`config.mk`:
```
export PLATFORM = asap7
export DESIGN_NAME = serial_adder
export DESIGN_NICKNAME = d
export VERILOG_FILES = /design/src/rtl/serial_adder.sv
export SDC_FILE = /design/constraint.sdc
export NUM_CORES = 1
export LEC_CHECK = 0
export ABC_CLOCK_PERIOD_IN_PS = 460
export BUFFER_PORTS_ARGS = -buffer_cell BUFx2_ASAP7_75t_R
export CAP_MARGIN = 5
export CORE_UTILIZATION = 61
export CORNER = TC
export CTS_CLUSTER_SIZE = 24
export DETAILED_ROUTE_END_ITERATION = 10
export GPL_TIMING_DRIVEN = 0
export MAX_ROUTING_LAYER = M5
export PLACE_DENSITY = 0.86
export SYNTH_ARGS = -nofsm -noshare
export SYNTH_HDL_FRONTEND = slang
export SYNTH_SLANG_ARGS = --single-unit
```
`constraint.sdc`:
```
# times in ps, capacitances in fF
create_clock -name clk -period 460 [get_ports clk]
set_input_delay 69 -clock clk [delete_from_list [all_inputs] [get_ports clk]]
set_output_delay 69 -clock clk [all_outputs]
set_load 2 [all_outputs]
```
`src/rtl/serial_adder.sv`:
```
// Bit-serial adder/subtractor: one full-adder cell plus a carry flop, one bit per clock, LSB first.
// Latency: WIDTH+1 cycles from the accepting start edge to done; busy covers the WIDTH shift cycles.
// Backpressure: none; start is only accepted in IDLE or DONE (back-to-back) and is ignored while busy.
//
// Ports:
//   clk, reset         - single clock, synchronous active-high reset
//   start, sub, A, B,  - operation request; sub=0 -> A+B+Cin, sub=1 -> A-B (Cin ignored)
//   Cin
//   busy, done         - busy while shifting; done is a one-cycle result-valid pulse
//   Sum, Carry_out,    - result and flags, held until the next operation completes
//   Overflow
module serial_adder #(
  parameter int WIDTH = 8
) (
  input  logic             clk,
  input  logic             reset,
  input  logic             start,
  input  logic             sub,
  input  logic [WIDTH-1:0] A,
  input  logic [WIDTH-1:0] B,
  input  logic             Cin,
  output logic             busy,
  output logic             done,
  output logic [WIDTH-1:0] Sum,
  output logic             Carry_out,
  output logic             Overflow
);

  // Counter holds 0..WIDTH so it never wraps during an operation.
  localparam int CW = $clog2(WIDTH + 1);

  typedef enum logic [1:0] {
    S_IDLE,
    S_SHIFT,
    S_DONE
  } state_t;

  state_t           state_q, state_d;
  logic [WIDTH-1:0] a_q, a_d;
  logic [WIDTH-1:0] b_q, b_d;
  // Partial result: only WIDTH-1 bits are needed because the final bit goes
  // straight into Sum on the last shift edge.
  logic [WIDTH-2:0] res_q, res_d;
  logic             carry_q, carry_d;
  logic [CW-1:0]    cnt_q, cnt_d;
  logic [WIDTH-1:0] sum_q, sum_d;
  logic             cout_q, cout_d;
  logic             ovf_q, ovf_d;

  logic             s_bit;
  logic             c_next;
  logic             last_bit;
  logic             load_op;
  logic [WIDTH-1:0] res_shift;

  // The single full-adder cell.
  assign s_bit  = a_q[0] ^ b_q[0] ^ carry_q;
  assign c_next = (a_q[0] & b_q[0]) | (carry_q & (a_q[0] ^ b_q[0]));

  assign last_bit  = (cnt_q == CW'(WIDTH - 1));
  assign res_shift = {s_bit, res_q};
  assign load_op   = start && ((state_q == S_IDLE) || (state_q == S_DONE));

  always_comb begin
    state_d = state_q;
    a_d     = a_q;
    b_d     = b_q;
    res_d   = res_q;
    carry_d = carry_q;
    cnt_d   = cnt_q;
    sum_d   = sum_q;
    cout_d  = cout_q;
    ovf_d   = ovf_q;
    busy    = 1'b0;
    done    = 1'b0;

    case (state_q)
      S_IDLE: begin
        state_d = S_IDLE;
      end
      S_SHIFT: begin
        busy    = 1'b1;
        res_d   = res_shift[WIDTH-1:1];
        a_d     = a_q >> 1;
        b_d     = b_q >> 1;
        carry_d = c_next;
        cnt_d   = cnt_q + CW'(1);
        if (last_bit) begin
          state_d = S_DONE;
          sum_d   = res_shift;
          cout_d  = c_next;
          // carry_q is the carry into the MSB on this edge.
          ovf_d   = carry_q ^ c_next;
        end
      end
      S_DONE: begin
        done    = 1'b1;
        state_d = S_IDLE;
      end
      default: begin
        state_d = S_IDLE;
      end
    endcase

    // Subtraction is A + ~B + 1, so B is inverted at capture and the carry preset.
    if (load_op) begin
      state_d = S_SHIFT;
      a_d     = A;
      b_d     = sub ? ~B : B;
      carry_d = sub ? 1'b1 : Cin;
      cnt_d   = '0;
      res_d   = '0;
    end
  end

  always_ff @(posedge clk) begin
    if (reset) begin
      state_q <= S_IDLE;
      a_q     <= '0;
      b_q     <= '0;
      res_q   <= '0;
      carry_q <= 1'b0;
      cnt_q   <= '0;
      sum_q   <= '0;
      cout_q  <= 1'b0;
      ovf_q   <= 1'b0;
    end else begin
      state_q <= state_d;
      a_q     <= a_d;
      b_q     <= b_d;
      res_q   <= res_d;
      carry_q <= carry_d;
      cnt_q   <= cnt_d;
      sum_q   <= sum_d;
      cout_q  <= cout_d;
      ovf_q   <= ovf_d;
    end
  end

  assign Sum       = sum_q;
  assign Carry_out = cout_q;
  assign Overflow  = ovf_q;

endmodule
```
Word-level counts from Yosys, hierarchy flattened --
Cells that the tools add are included.
Operators by class: add/sub/neg operators 1, multipliers 0, div/mod/pow operators 0, $lt $le $gt $ge 0, equality and inequality tests 4, shifts and indexed selects 0, multiplexer cells 13, bitwise logic cells 8, reductions and logical operators 7
Operator list (number):
- $mux 8 | 5
- $mux 1 | 8
- $not 8->8 | 1
- $add 4x1->4 const B | 1
- $eq 4x3->1 const B | 1
- $ne 3x3->1 const B | 1
- $reduce_or 3->1 | 1
- $xor 1x1->1 | 3
- $and 1x1->1 | 2
- $eq 2x1->1 const B | 1
- $eq 2x2->1 const B | 1
- $logic_not 2->1 | 1
- $reduce_and 2->1 | 1
- $reduce_bool 2->1 | 1
- $reduce_or 2->1 | 1
- $logic_and 1x1->1 | 1
- $logic_or 1x1->1 | 1
- $not 1->1 | 1
- $or 1x1->1 | 1
Storage, ports and cells: flip-flop bits (word level) 40, bits in latches 0, memory bits (writable) 0, memory bits (read-only) 0, memories kept 0

Logic depth before layout (Yosys ltp) --
Gate-level depths: netlist of run 1.
depth in word-level cells 5, gate-level depth with buffers 5

Worst setup path after synthesis of run 1 --
OpenSTA, ideal clock, no wires.
kind register to register, start register cnt_q[0], end register sum_q[1], in the netlist Sum[1], setup time 21.2 ps, data arrival time 197.6 ps, setup slack 241.2 ps, stages on the path, launching flop included 5, clock period less this slack 218.8 ps, path through DFFHQNx1 > OR3x1 > OR4x1 > BUFx6f > AOI221x1
Between the ends: longest elaborated chain between the ends 2
Ends and longest elaborated chain:
- from (decl) | line 45 | logic [CW-1:0] cnt_q, cnt_d;
- from (signal assigned) | line 133 | cnt_q <= cnt_d;
- $eq 4x3->1 | line 60 | assign last_bit = (cnt_q == CW'(WIDTH - 1));
- $reduce_and 2->1 (no source line)
- to (signal assigned) | line 134 | sum_q <= sum_d;
- to (decl) | line 46 | logic [WIDTH-1:0] sum_q, sum_d;
Every way passes these cells. A chain may end at the register's enable or synchronous reset.

Worst setup path in the final report of run 1 --
start register state_q[1], end output done
Between the ends: longest elaborated chain between the ends 2
Ends and longest elaborated chain:
- from (decl) | line 38 | state_t state_q, state_d;
- from (signal assigned) | line 128 | state_q <= state_d;
- $eq 2x2->1 | line 77 | case (state_q)
- $mux 1 | line 77
- to (decl) | line 23 | output logic done,
Every way passes these cells.

==> results.md, run 1 <==
- For this run, the share of the core covered by cells in the final layout is ~75%.
- The count of nets left with antenna violations once routing finished came out at 0.
- After synthesis the netlist holds a flip-flop and latch count of 40.
- The endpoint identified for the worst register-to-register timing path is Sum[2].
- The net count after synthesis is 209.
- After clock tree synthesis, the clock-pin slew on the worst setup and hold paths is 36 ps.
- The cell repeated most along the worst path is BUFx2_ASAP7_75t_R.
- Entering global routing, the biggest net connects 14 pins.
- The critical path capture point type is an output port.
- The initialized floorplan defines 24 standard-cell rows.
- Buffers inserted to repair hold after CTS numbered 0.
- The via count of the first global-routing pass is between 1500 and 2000.
- The remaining global-route overflow is 0.
- The largest single stage delay on the critical path is 54 ps.
- In this run the worst setup path begins at state_q[1].
- STA classifies the critical path startpoint as a flip-flop.
- Dividing the final minimum period by the clock period gives around two thirds.
- The CTS tree is built.
- The maximum vdd ir drop is between 2000 and 2500 uV.
- The die outline height is just under 9 um.
- The clock latency on the worst-skew pair is between 50 and 60 ps.
- After detailed routing, the number of vias per cell comes to 6.94.
- The number of buffers added for setup after CTS is 0.
- The internal reg-to-reg setup slack is roughly 230 ps.
- Global routing used ~11% of the available tracks.
- The cell type of the slowest stage on the worst timing path is DFFHQNx1_ASAP7_75t_R.
- Sequential cells were found to cover 41.7% of the synthesized design area.
- The detailed-route wire length per cell is approximately 1.8 um.
- The first detailed-routing pass took 4 iterations.
- The final-report hold violation count is 0.
- For this run, the number of Yosys warnings is 1.
- Along the worst path, the maximum fanout reaches 10.
- The cell count after placement is between 200 and 300.
- Between clock sinks in the finished design, the worst skew comes to ~6.3 ps.
- The I/O pin count is 33.
- The antenna diode count is 0.
- The total of endpoints with negative setup slack in the final report is 0.
- The layout cell share with drive strength beyond 1 is between 30 and 40%.
- The sum of negative setup slack is 0 ps.
- Setup repair after global routing left no endpoint under its margin.
- The routed design could run at a clock period as short as 315 ps.
- For this design the ratio of total power to cell area is approximately 7000 nW/um2.
- Walking the worst path, the cells encountered are BUFx3, INVx1, BUFx2, AND2x2, BUFx2.
- The number of DRC markers in iteration 0 is 36.
- The estimated wirelength of the detail-placed design is between 300 and 400 um.
- In this run, CTS created clock tree buffers numbering 5.
- The routability-driven placement congestion ratio is approximately 0.54.
- The leakage power is approximately 25 nW.
- The die is a little under 9 um wide.
- The global-route wire length before repair is about 840 um.
- The final number of max-transition violations is 0.
- The worst pin sits at a relative slew slack of between 80% and 90%.
- Synthesis instantiated 26 different standard cells from the library.
- The fill cell total of the finished layout is 220.
- The net count of the finished layout is between 200 and 250.
- The number of standard cells after synthesis is 187.
- After layout, the worst setup slack is 145 ps.
- In this run the deepest clock path goes through 2 buffers.
- During placement, the flow inserted port buffers numbering 30.
- Detailed routing inserted a total of 1895 vias.
- The post-cts repair resize count is 0.
- The layout overhead on the synthesized area is 16.7%.
- The startpoint of the lowest-slack register-to-register path is cnt_q[0].
- The class of the worst hold path is primary input to flip-flop.
- The total of max-cap violations is 0.
- The total wirelength of the detailed-routed design is 500 um.
- The flow ran to the end, and the final reports show no timing, DRC or antenna violations.
- The slew at the pin with the worst max-slew slack is 61.8 ps.
- The most critical setup path has its endpoint at done.
- The worst register-to-register path has a depth of 4.
- The deepest level of the CTS H-tree is 2.
- The standard cell core area is 43.4 um2.
- The worst slack after detailed placement is around 210 ps.
- For this configuration, the core starts out at a cell density of roughly 64%.
- The DRC violation count after routing is 0.
- Total power for the finished layout comes to 0.000228 W.
- The synthesized cell area is 28.0 um2.
- The tree built by TritonCTS fans out to 40 sinks.
- A synthesized cell averages roughly 0.15 um2.
- The worst path required time is slightly below 400 ps.
- The clock root buffer is BUFx2_ASAP7_75t_R.
- The fmax is about 3200 MHz.
- The classification of the worst setup path is flip-flop to output port.
- The final standard cell count with taps included and fillers excluded is 273.
- The floorplan step defined a die boundary enclosing roughly 77 um2.
- The arrival time at the worst endpoint is between 200 and 250 ps.
-- cell type report --
| cell class | instances | area (um2) | area share [%] |
|---|---|---|---|
| Tap cell | 48 | 1.40 | 4.29 |
| Timing Repair Buffer | 30 | 2.19 | 6.71 |
| Sequential cell | 40 | 11.7 | 35.8 |
| Buffer | 17 | 1.36 | 4.16 |
| Clock buffer | 7 | 1.01 | 3.08 |
| Multi-Input combinational cell | 102 | 13.7 | 41.9 |
| Clock inverter | 1 | 0.0729 | 0.224 |
| Inverter | 28 | 1.25 | 3.84 |
-- metrics by stage --
stage | hold WS (ps) | instance area (um2)
3_5_place_dp | 57.5 | 31.5
6_report | 31.7 | 32.6
4_1_cts | 29.7 | 32.6
3_3_place_gp | 57.3 | 31.5
5_1_grt | 28.1 | 32.6
2_1_floorplan | 55.6 | 27.9
-- state kept, by name (all words and copies together) (netlist names) --
| register | count |
|---|---|
| Sum | 8 |
| a_q | 8 |
| b_q | 8 |
| res_q | 7 |
| cnt_q | 4 |
| state_q | 2 |
| Carry_out | 1 |
| Overflow | 1 |
| carry_q | 1 |
-- worst min-delay path by stage --
stage	slack (ps)	from	end	depth (start not counted)
after floorplan	56	b_q[1]	b_q[1]	1
after global placement	57	b_q[1]	b_q[1]	1
after detailed placement	57	res_q[1]	res_q[1]	1
after CTS	30	reset	Sum[0]	2
after global routing	28	reset	Sum[0]	2
final	32	reset	Sum[0]	2
-- cells in the mapped netlist --
library cell,instances,area share [%]
DFFHQNx1_ASAP7_75t_R,40,42
AO31x2_ASAP7_75t_R,1,0.83
BUFx3_ASAP7_75t_R,3,0.94
OR2x2_ASAP7_75t_R,1,0.31
AOI221x1_ASAP7_75t_R,10,7.3
BUFx2_ASAP7_75t_R,13,3.4
XOR2x2_ASAP7_75t_R,1,0.57
BUFx6f_ASAP7_75t_R,1,0.52
XNOR2x2_ASAP7_75t_R,8,4.6
OA211x2_ASAP7_75t_R,4,1.7
OR3x1_ASAP7_75t_R,4,1.3
OAI21x1_ASAP7_75t_R,2,0.83
OA21x2_ASAP7_75t_R,5,1.8
INVx3_ASAP7_75t_R,1,0.26
NAND2x2_ASAP7_75t_R,1,0.52
NOR2x1_ASAP7_75t_R,4,1.3
AO32x1_ASAP7_75t_R,16,6.7
NAND2x1_ASAP7_75t_R,1,0.31
OR4x1_ASAP7_75t_R,1,0.37
AND3x1_ASAP7_75t_R,14,4.4
AO21x1_ASAP7_75t_R,2,0.63
INVx1_ASAP7_75t_R,27,4.2
FAx1_ASAP7_75t_R,1,0.73
AND2x2_ASAP7_75t_R,5,1.6
AOI211x1_ASAP7_75t_R,20,13
OA31x2_ASAP7_75t_R,1,0.78
-- worst max-delay path, delay by kind of cell, from the launching register on --
kind	cells	cell delay [ps]
flops	1	54
buf+inv	4	107
simple gates	1	27
-- cells in the final DEF (no fill, tap or decap) --
master	netlist	final
OA21x2_ASAP7_75t_R	5	5
AND2x2_ASAP7_75t_R	5	5
BUFx10_ASAP7_75t_R	0	1
NAND2x1_ASAP7_75t_R	1	1
OR2x2_ASAP7_75t_R	1	1
OR3x1_ASAP7_75t_R	4	4
OR4x1_ASAP7_75t_R	1	1
AO32x1_ASAP7_75t_R	16	16
OA31x2_ASAP7_75t_R	1	1
XNOR2x2_ASAP7_75t_R	8	8
NAND2x2_ASAP7_75t_R	1	1
OAI21x1_ASAP7_75t_R	2	2
BUFx6f_ASAP7_75t_R	1	1
AO31x2_ASAP7_75t_R	1	1
FAx1_ASAP7_75t_R	1	1
OA211x2_ASAP7_75t_R	4	4
INVx3_ASAP7_75t_R	1	2
XOR2x2_ASAP7_75t_R	1	1
AOI221x1_ASAP7_75t_R	10	10
DFFHQNx1_ASAP7_75t_R	40	40
BUFx2_ASAP7_75t_R	13	48
BUFx24_ASAP7_75t_R	0	1
INVx1_ASAP7_75t_R	27	27
AND3x1_ASAP7_75t_R	14	14
BUFx3_ASAP7_75t_R	3	3
AOI211x1_ASAP7_75t_R	20	20
NOR2x1_ASAP7_75t_R	4	4
AO21x1_ASAP7_75t_R	2	2
-- power breakdown --
| group | internal (W) | total (W) | switching (W) |
|---|---|---|---|
| registers | 0.000110 | 0.000114 | 0.00000372 |
| logic | 0.0000178 | 0.0000368 | 0.0000189 |
| clock network | 0.0000425 | 0.0000778 | 0.0000353 |
| total | 0.000170 | 0.000228 | 0.0000579 |
-- kinds of logic (layout without fill, tap and decap cells) --
family,Yosys count,in the layout,synth area share [%]
flip-flops,40,40,41.7
AO/OA/AOI/OAI,61,61,33.1
buffers and inverters,45,83,9.34
adder cells (fa/ha/maj),1,1,0.730
AND/OR/NAND/NOR,31,31,9.96
XOR/XNOR,9,9,5.16
-- routing by layer --
| metal | share of wire, % | track usage (%) | wire length (um) |
|---|---|---|---|
| M7 | 0 | - | 0 |
| M6 | 0 | - | 0 |
| M5 | 4.6 | 3.37 | 23 |
| M4 | 8.0 | 2.84 | 40 |
| M3 | 50 | 17.4 | 248 |
| M2 | 37 | 18.1 | 187 |
(Power assumes the default switching activity.)
==> run 2, diff against run 1 <==
ABC_CLOCK_PERIOD_IN_PS = 320   (was 460)
CORE_UTILIZATION = 57   (was 61)
PLACE_DENSITY = 0.81   (was 0.86)
clock period = 320 ps   (was 460 ps; I/O delays follow)
==> run 2 against run 1 <==
Non-clock buffer count unchanged; cell count up 0.73%; first-iteration DRC count down 25%; wire length fell by 9.4%; register-to-register slack worse by 140 ps; hold slack worse by 17 ps; sequential share of layout area up 0.14 points; utilization down 6.1 points; global-route usage decreased by 1.2 points; setup slack got worse by 110 ps; critical endpoint unchanged; power rose by 36%; clock-buffer cell count is 1 higher.
==> results.md, run 2 (synthesized netlist as in run 1, its figures left out) <==
- The detailed-route vias per instance is about 6.7.
- Once detail routing completed, the nets flagged for antenna violations numbered 0.
- The number of iterations in the first detailed-routing pass is 4.
- The remaining global-route overflow is 0.
- The area taken by flip-flops and latches is between 10 and 15 um2.
- The total number of placement rows is 25.
- The library cells used most frequently in the layout, excluding fill and tap cells, are BUFx2_ASAP7_75t_R, DFFHQNx1_ASAP7_75t_R, INVx1_ASAP7_75t_R.
- Counting instances, the worst hold path has a depth of 2.
- The slew at the pin with the worst max-slew slack is between 50 and 60 ps.
- The detailed router finished its first iteration with 27 violations.
- No sink is reached through more buffers than the 2 on the longest clock path.
- Setup repair after global routing left no endpoint under its margin.
- The number of vias in the routed layout is approximately 1900.
- For this run, the post-layout net count is approximately 250.
- The class of the worst hold path is primary input to flip-flop.
- The worst path required time is about 270 ps.
- The maximum vdd ir drop is 1980 uV.
- Clock-pin slew was measured on the worst setup and hold paths at roughly 37 ps.
- Hold repair after CTS inserted 0 buffers.
- The number of cells traversed by the worst register-to-register path is 4.
- The largest net degree at the start of global routing is 13.
- Compared with the post-synthesis result, the final layout area differs by 16.2%.
- Once the clock tree was built, the setup fixing pass inserted 0 buffers.
- TritonCTS built the clock tree.
- The die covers approximately 81 um2.
- The clock latency on the worst-skew pair is 54 ps.
- The final-report hold violation count was 0.
- The largest incremental delay on the critical path is ~55 ps.
- The total length of routed M3 wires is around 210 um.
- TritonCTS created 5 clock buffers.
- Summing internal, switching and leakage power gives between 0.0003 and 0.0004 W.
- The routability-driven placement congestion ratio is between 0.5 and 0.6.
- STA classifies the critical path startpoint as a flip-flop.
- The total of max-cap violations is 0.
- The most frequent standard cell in the layout excluding fill and tap cells is BUFx2_ASAP7_75t_R.
- The chip width is between 9 and 10 um.
- The DRC violation count after routing is 0.
- After floorplanning, the core was sized to cover 47.0 um2.
- The worst slew margin relative to its limit is between 80% and 90%.
- The critical path capture point type is an output port.
- In the final timing run, aggregate negative setup slack is 0 ps.
- The antenna diode count is 0.
- The number of buffers added on ports is 30.
- Across every metal layer, demand over resource in global routing totals around a tenth.
- Summed over all layers, the routed wires come to between 400 and 500 um.
- In the final layout, the multi-input gates occupy ~14 um2.
- For this configuration, the core starts out at a cell density of between 50% and 60%.
- The startpoint of the lowest-slack register-to-register path is cnt_q[0].
- Derived from the worst setup path, the maximum achievable clock frequency is between 3000 and 4000 MHz.
- After routing the design area is about 32 um2.
- The path with the worst hold slack has its endpoint at Sum[0].
- The worst hold path begins at reset.
- Summed over all cells, the static leakage comes to between 20 and 25 nW.
- Cells fill between 60 and 70% of the core in the end.
- The post-layout worst setup margin is 30.0 ps.
- During I/O placement, the number of pins put on the boundary was 33.
- The post-place instance area is around 32 um2.
- After layout, the minimum clock period comes to between 200 and 300 ps.
- Measured along the y axis, the die boundary spans around 9.0 um.
- The arrival time at the worst endpoint is approximately 240 ps.
- Detailed placement ended at an HPWL of 338 um.
- On the final layout, the worst clock skew is about 5.7 ps.
- Power spread over the standard cell area amounts to ~9600 nW/um2.
- Together, buffers and inverters on the worst path number 4.
- The internal reg-to-reg setup slack is between 80 and 90 ps.
- The cell type of the slowest stage on the worst timing path is DFFHQNx1_ASAP7_75t_R.
- After detailed routing, the M4 layer carries 36 um of wire.
- The reg-to-reg critical path endpoint is Sum[2].
- The classification of the worst setup path is flip-flop to output port.
- The post-cts repair resize count is 0.
- The detailed-route wire length per cell is approximately 1.6 um.
- The flow ran to the end, and the final reports show no timing, DRC or antenna violations.
- The total clock sinks is 40.
- The M2 wire length is about 190 um.
- The first global-routing pass estimated 779 um of wire.
- The cell repeated most along the worst path is BUFx2_ASAP7_75t_R.
- The critical path's top delay family is buffers and inverters.
- Timing analysis after detailed placement gives a worst setup slack of between 90 and 100 ps.
- Setup violations remaining at the end of the flow were counted as 0.
- The final number of max-transition violations is 0.
- The highest fanout seen on the critical path is 10.
- The share of the clock period used by the worst path is between 90 and 100%.
- The deepest level of the CTS H-tree is 2.
- The post-route netlist has about 37% of its cells at a drive strength greater than 1.
- The via count of the first global-routing pass is 1776.
- The signal on the critical path passes through BUFx3, INVx1, BUFx2, AND2x2, BUFx2.
- The fill cell total of the finished layout is 243.
- The clock root buffer is BUFx2_ASAP7_75t_R.
- The highest metal layer carrying signal wires in the routed design is M5.
[run 2: worst max-delay path by stage]
stage                     startpoint  endpoint  slack, ps  cells after the start
after floorplan             cnt_q[0]    Sum[1]        101                      4
after global placement      cnt_q[0]    Sum[1]         94                      4
after detailed placement    cnt_q[0]    Sum[2]         91                      4
after CTS                 state_q[1]      done         29                      5
after global routing      state_q[1]      done         18                      5
final                     state_q[1]      done         30                      5
[run 2: metal layers]
metal / vias to the layer above / GRT usage [%]
M1: 746 / -
M2: 984 / 17.6
M3: 95 / 14.0
M4: 29 / 2.34
M5: 0 / 3.44
M6: 0 / -
M7: - / -
[run 2: cell type report]
type / instances / area share (%)
tap: 50 / 4.49
inverter: 28 / 3.86
timing repair buffer: 30 / 6.73
sequential: 40 / 35.9
buffer: 17 / 4.17
multi-input combinational: 102 / 42.1
clock buffer: 8 / 2.74
[run 2: worst reg2reg max path: stages (launching register included)]
cell and delay, ps:
DFFHQNx1_ASAP7_75t_R 76, OR3x1_ASAP7_75t_R 48, OR4x1_ASAP7_75t_R 49, BUFx6f_ASAP7_75t_R 28, AOI221x1_ASAP7_75t_R 19
[run 2: through the flow]
step	instances	hold WS [ps]
2_1_floorplan	187	55.6
3_3_place_gp	267	57.4
3_5_place_dp	267	57.1
4_1_cts	275	13.0
5_1_grt	275	11.0
6_report	275	14.2
[run 2: where the power goes]
| part | internal [W] | switching, W |
|---|---|---|
| registers | 0.000158 | 0.00000510 |
| clock network | 0.0000476 | 0.0000472 |
| logic | 0.0000256 | 0.0000268 |
| total | 0.000232 | 0.0000792 |
==> run 3, diff against run 2 <==
ABC_CLOCK_PERIOD_IN_PS = 310   (was 320)
GPL_TIMING_DRIVEN = default   (was 0)
clock period = 310 ps   (was 320 ps; I/O delays follow)
==> run 3 against run 2 <==
Clock-buffer cell count shrank 1; combinational power fell by 4.0%; non-clock buffer count fell by 12; via count down 2.3%; sequential power rose by 5%; power rose by 8.2%; design area fell by 2.3%; clock power grew 21%; largest power group unchanged.
==> results.md, run 3 (synthesized netlist as in run 1, its figures left out) <==
- The flow ran to the end, and the final reports show no timing, DRC or antenna violations.
- The clock passes through at most 2 buffers.
- The arrival time at the worst endpoint is approximately 250 ps.
- The total of max-cap violations is 0.
- The initial utilization of the core area, before any placement, comes to approximately three fifths.
- The standard cell core area is 47.0 um2.
- Registers take roughly 12 um2.
- The number of hold-repair buffers added at the cts stage is 0.
- The die is approximately 9 um tall.
- For this run, global-route usage on M3 was measured as between 10% and 20%.
- Measured against its own limit, the worst slew margin works out to between 60 and 70%.
- The maximum vdd ir drop is 3140 uV.
- The final standard cell count with taps included and fillers excluded is around 260.
- The busiest metal layer after global routing is M2.
- The path class of the tightest hold or removal check is primary input to flip-flop.
- The estimated wirelength of the detail-placed design is approximately 340 um.
- Power comes to roughly 0.00034 W.
- The number of antenna diodes in the final layout is 0.
- Measured along the x axis, the die boundary spans ~9 um.
- For this run, design rule violations remaining after detail routing come to 0.
- CTS saw 40 sinks.
- CTS built an H-tree with a depth of 2.
- The number of DRC markers in iteration 0 is 44.
- The worst path required time is 264 ps.
- The via count of the first global-routing pass came to between 1500 and 2000.
- The M2 routing resource usage after global routing is around 16%.
- The number of iterations in the first detailed-routing pass is 4.
- The final-report hold violation count is 0.
- Buffers inserted during clock tree synthesis total 5.
- The number of buffers added on ports is 32.
- The count of nets left with antenna violations once routing finished came out at 0.
- Setup repair after global routing left no endpoint under its margin.
- For the pin with the worst max-slew slack, the measured transition is around 110 ps.
- The total of endpoints with negative setup slack in the final report is 0.
- The worst setup path is launched from a flip-flop.
- OpenSTA, run right after detailed placement, puts the worst setup slack at approximately 55 ps.
- Summed over all failing endpoints, the final setup total negative slack is 0 ps.
- Routability-driven placement finished with a final weighted congestion of between 0.5 and 0.6.
- The minimum hold slack is roughly 13 ps.
- The layout overhead on the synthesized area is 13.6%.
- The leakage power is roughly 24 nW.
- The global-route wire length before repair is between 700 and 800 um.
- The clock latency on the worst-skew pair is around 55 ps.
- Global routing consumed, on the M4 layer, 2.50% of the routing resources.
- The total wirelength of the detailed-routed design is 461 um.
- In the final layout, the multi-input gates occupy ~14 um2.
- Setup slack closes at between 10 and 15 ps.
- The classification of the worst setup path is flip-flop to output port.
- The most frequent standard cell in the layout excluding fill and tap cells is DFFHQNx1_ASAP7_75t_R.
- The final period demand of the worst path is 296 ps.
- Across every metal layer, demand over resource in global routing totals 9.80%.
- The floorplan die area is roughly 80 um2.
- The final number of max-transition violations was 0.
- The fmax is roughly 3400 MHz.
- The filler cells instantiated in the layout total 240.
- In the final layout, the share of cells above drive strength 1 is 33.8%.
- After detailed routing, the average wire length per cell comes to approximately 1.8 um.
- Pin placement for this block handled 33 I/O pins.
- The clock root buffer is BUFx2_ASAP7_75t_R.
- The highest fanout seen on the critical path is 17.
- On the final layout, the worst clock skew is 4.88 ps.
- The total number of placement rows is 25.
- After global routing the overflow that remains totals 0.
- The share of the clock period used by the worst path is around 95%.
- The critical path capture point type is an output port.
- Entering global routing, the biggest net connects 27 pins.
- TritonCTS built the clock tree.
- In the routed layout, each cell is associated on average with a via count of 6.89.
- Dividing total power by cell area gives a power density of 10600 nW/um2.
- In this run, placement finished with an instance count of 255.
- The top cell types in the final layout, fill and taps aside, are DFFHQNx1_ASAP7_75t_R, BUFx2_ASAP7_75t_R, INVx1_ASAP7_75t_R.
- After the last flow step, the layout net total stands at approximately 230.
- The clock slew at the register clock pins of the worst setup and hold paths is 36 ps.
- The number of vias in the routed layout is 1811.
-- run 3: cell count changes in the layout (fill, tap and decap cells not counted), sizes merged --
cell	change
BUF	-13
INV	+1
-- run 3: path summary, 6_finish.rpt --
check                   from       end  slack (ps)  cells past startpoint
hold reg to reg     res_q[2]  res_q[2]          56                      1
setup reg to reg  state_q[1]    Sum[4]          59                      3
setup / recovery  state_q[0]      busy          14                      4
hold / removal         reset    a_q[4]          13                      2
-- run 3: routing by layer --
layer,vias to the layer above,wire length (um)
M2,966,169
M1,722,-
M5,0,18
M7,-,0
M4,25,34
M6,0,0
M3,98,238
-- run 3: timing repair --
action	CTS	global route
gates resized for setup	1	0
setup buffers	0	0
setup endpoints to repair	1	0
-- run 3: area by class of cell --
| cell class | instances | share of cell area, % |
|---|---|---|
| multi-input cells | 102 | 43.1 |
| flip-flops and latches | 40 | 36.8 |
| repair buffers | 35 | 8.18 |
| well taps | 50 | 4.59 |
| inverters | 28 | 3.95 |
| clock buffers | 7 | 3.17 |
| clock inverters | 1 | 0.230 |
-- run 3: metrics by stage --
step                utilization, %  cell area [um2]
CTS                           67.5             31.7
global route                  67.5             31.7
floorplan                        -             27.9
finish                        67.5             31.7
global placement              65.2             30.6
detailed placement            65.2             30.6
-- run 3: power by group --
| part | total [W] | switching, W | internal (W) |
|---|---|---|---|
| logic | 0.0000504 | 0.0000258 | 0.0000246 |
| registers | 0.000171 | 0.00000708 | 0.000163 |
| clock network | 0.000115 | 0.0000520 | 0.0000631 |
-- run 3: worst max-delay path: stages, from the launching register on --
cell and delay (ps):
DFFHQNx2_ASAP7_75t_R 96, INVx3_ASAP7_75t_R 18, NAND2x2_ASAP7_75t_R 30, INVx1_ASAP7_75t_R 22, BUFx2_ASAP7_75t_R 27
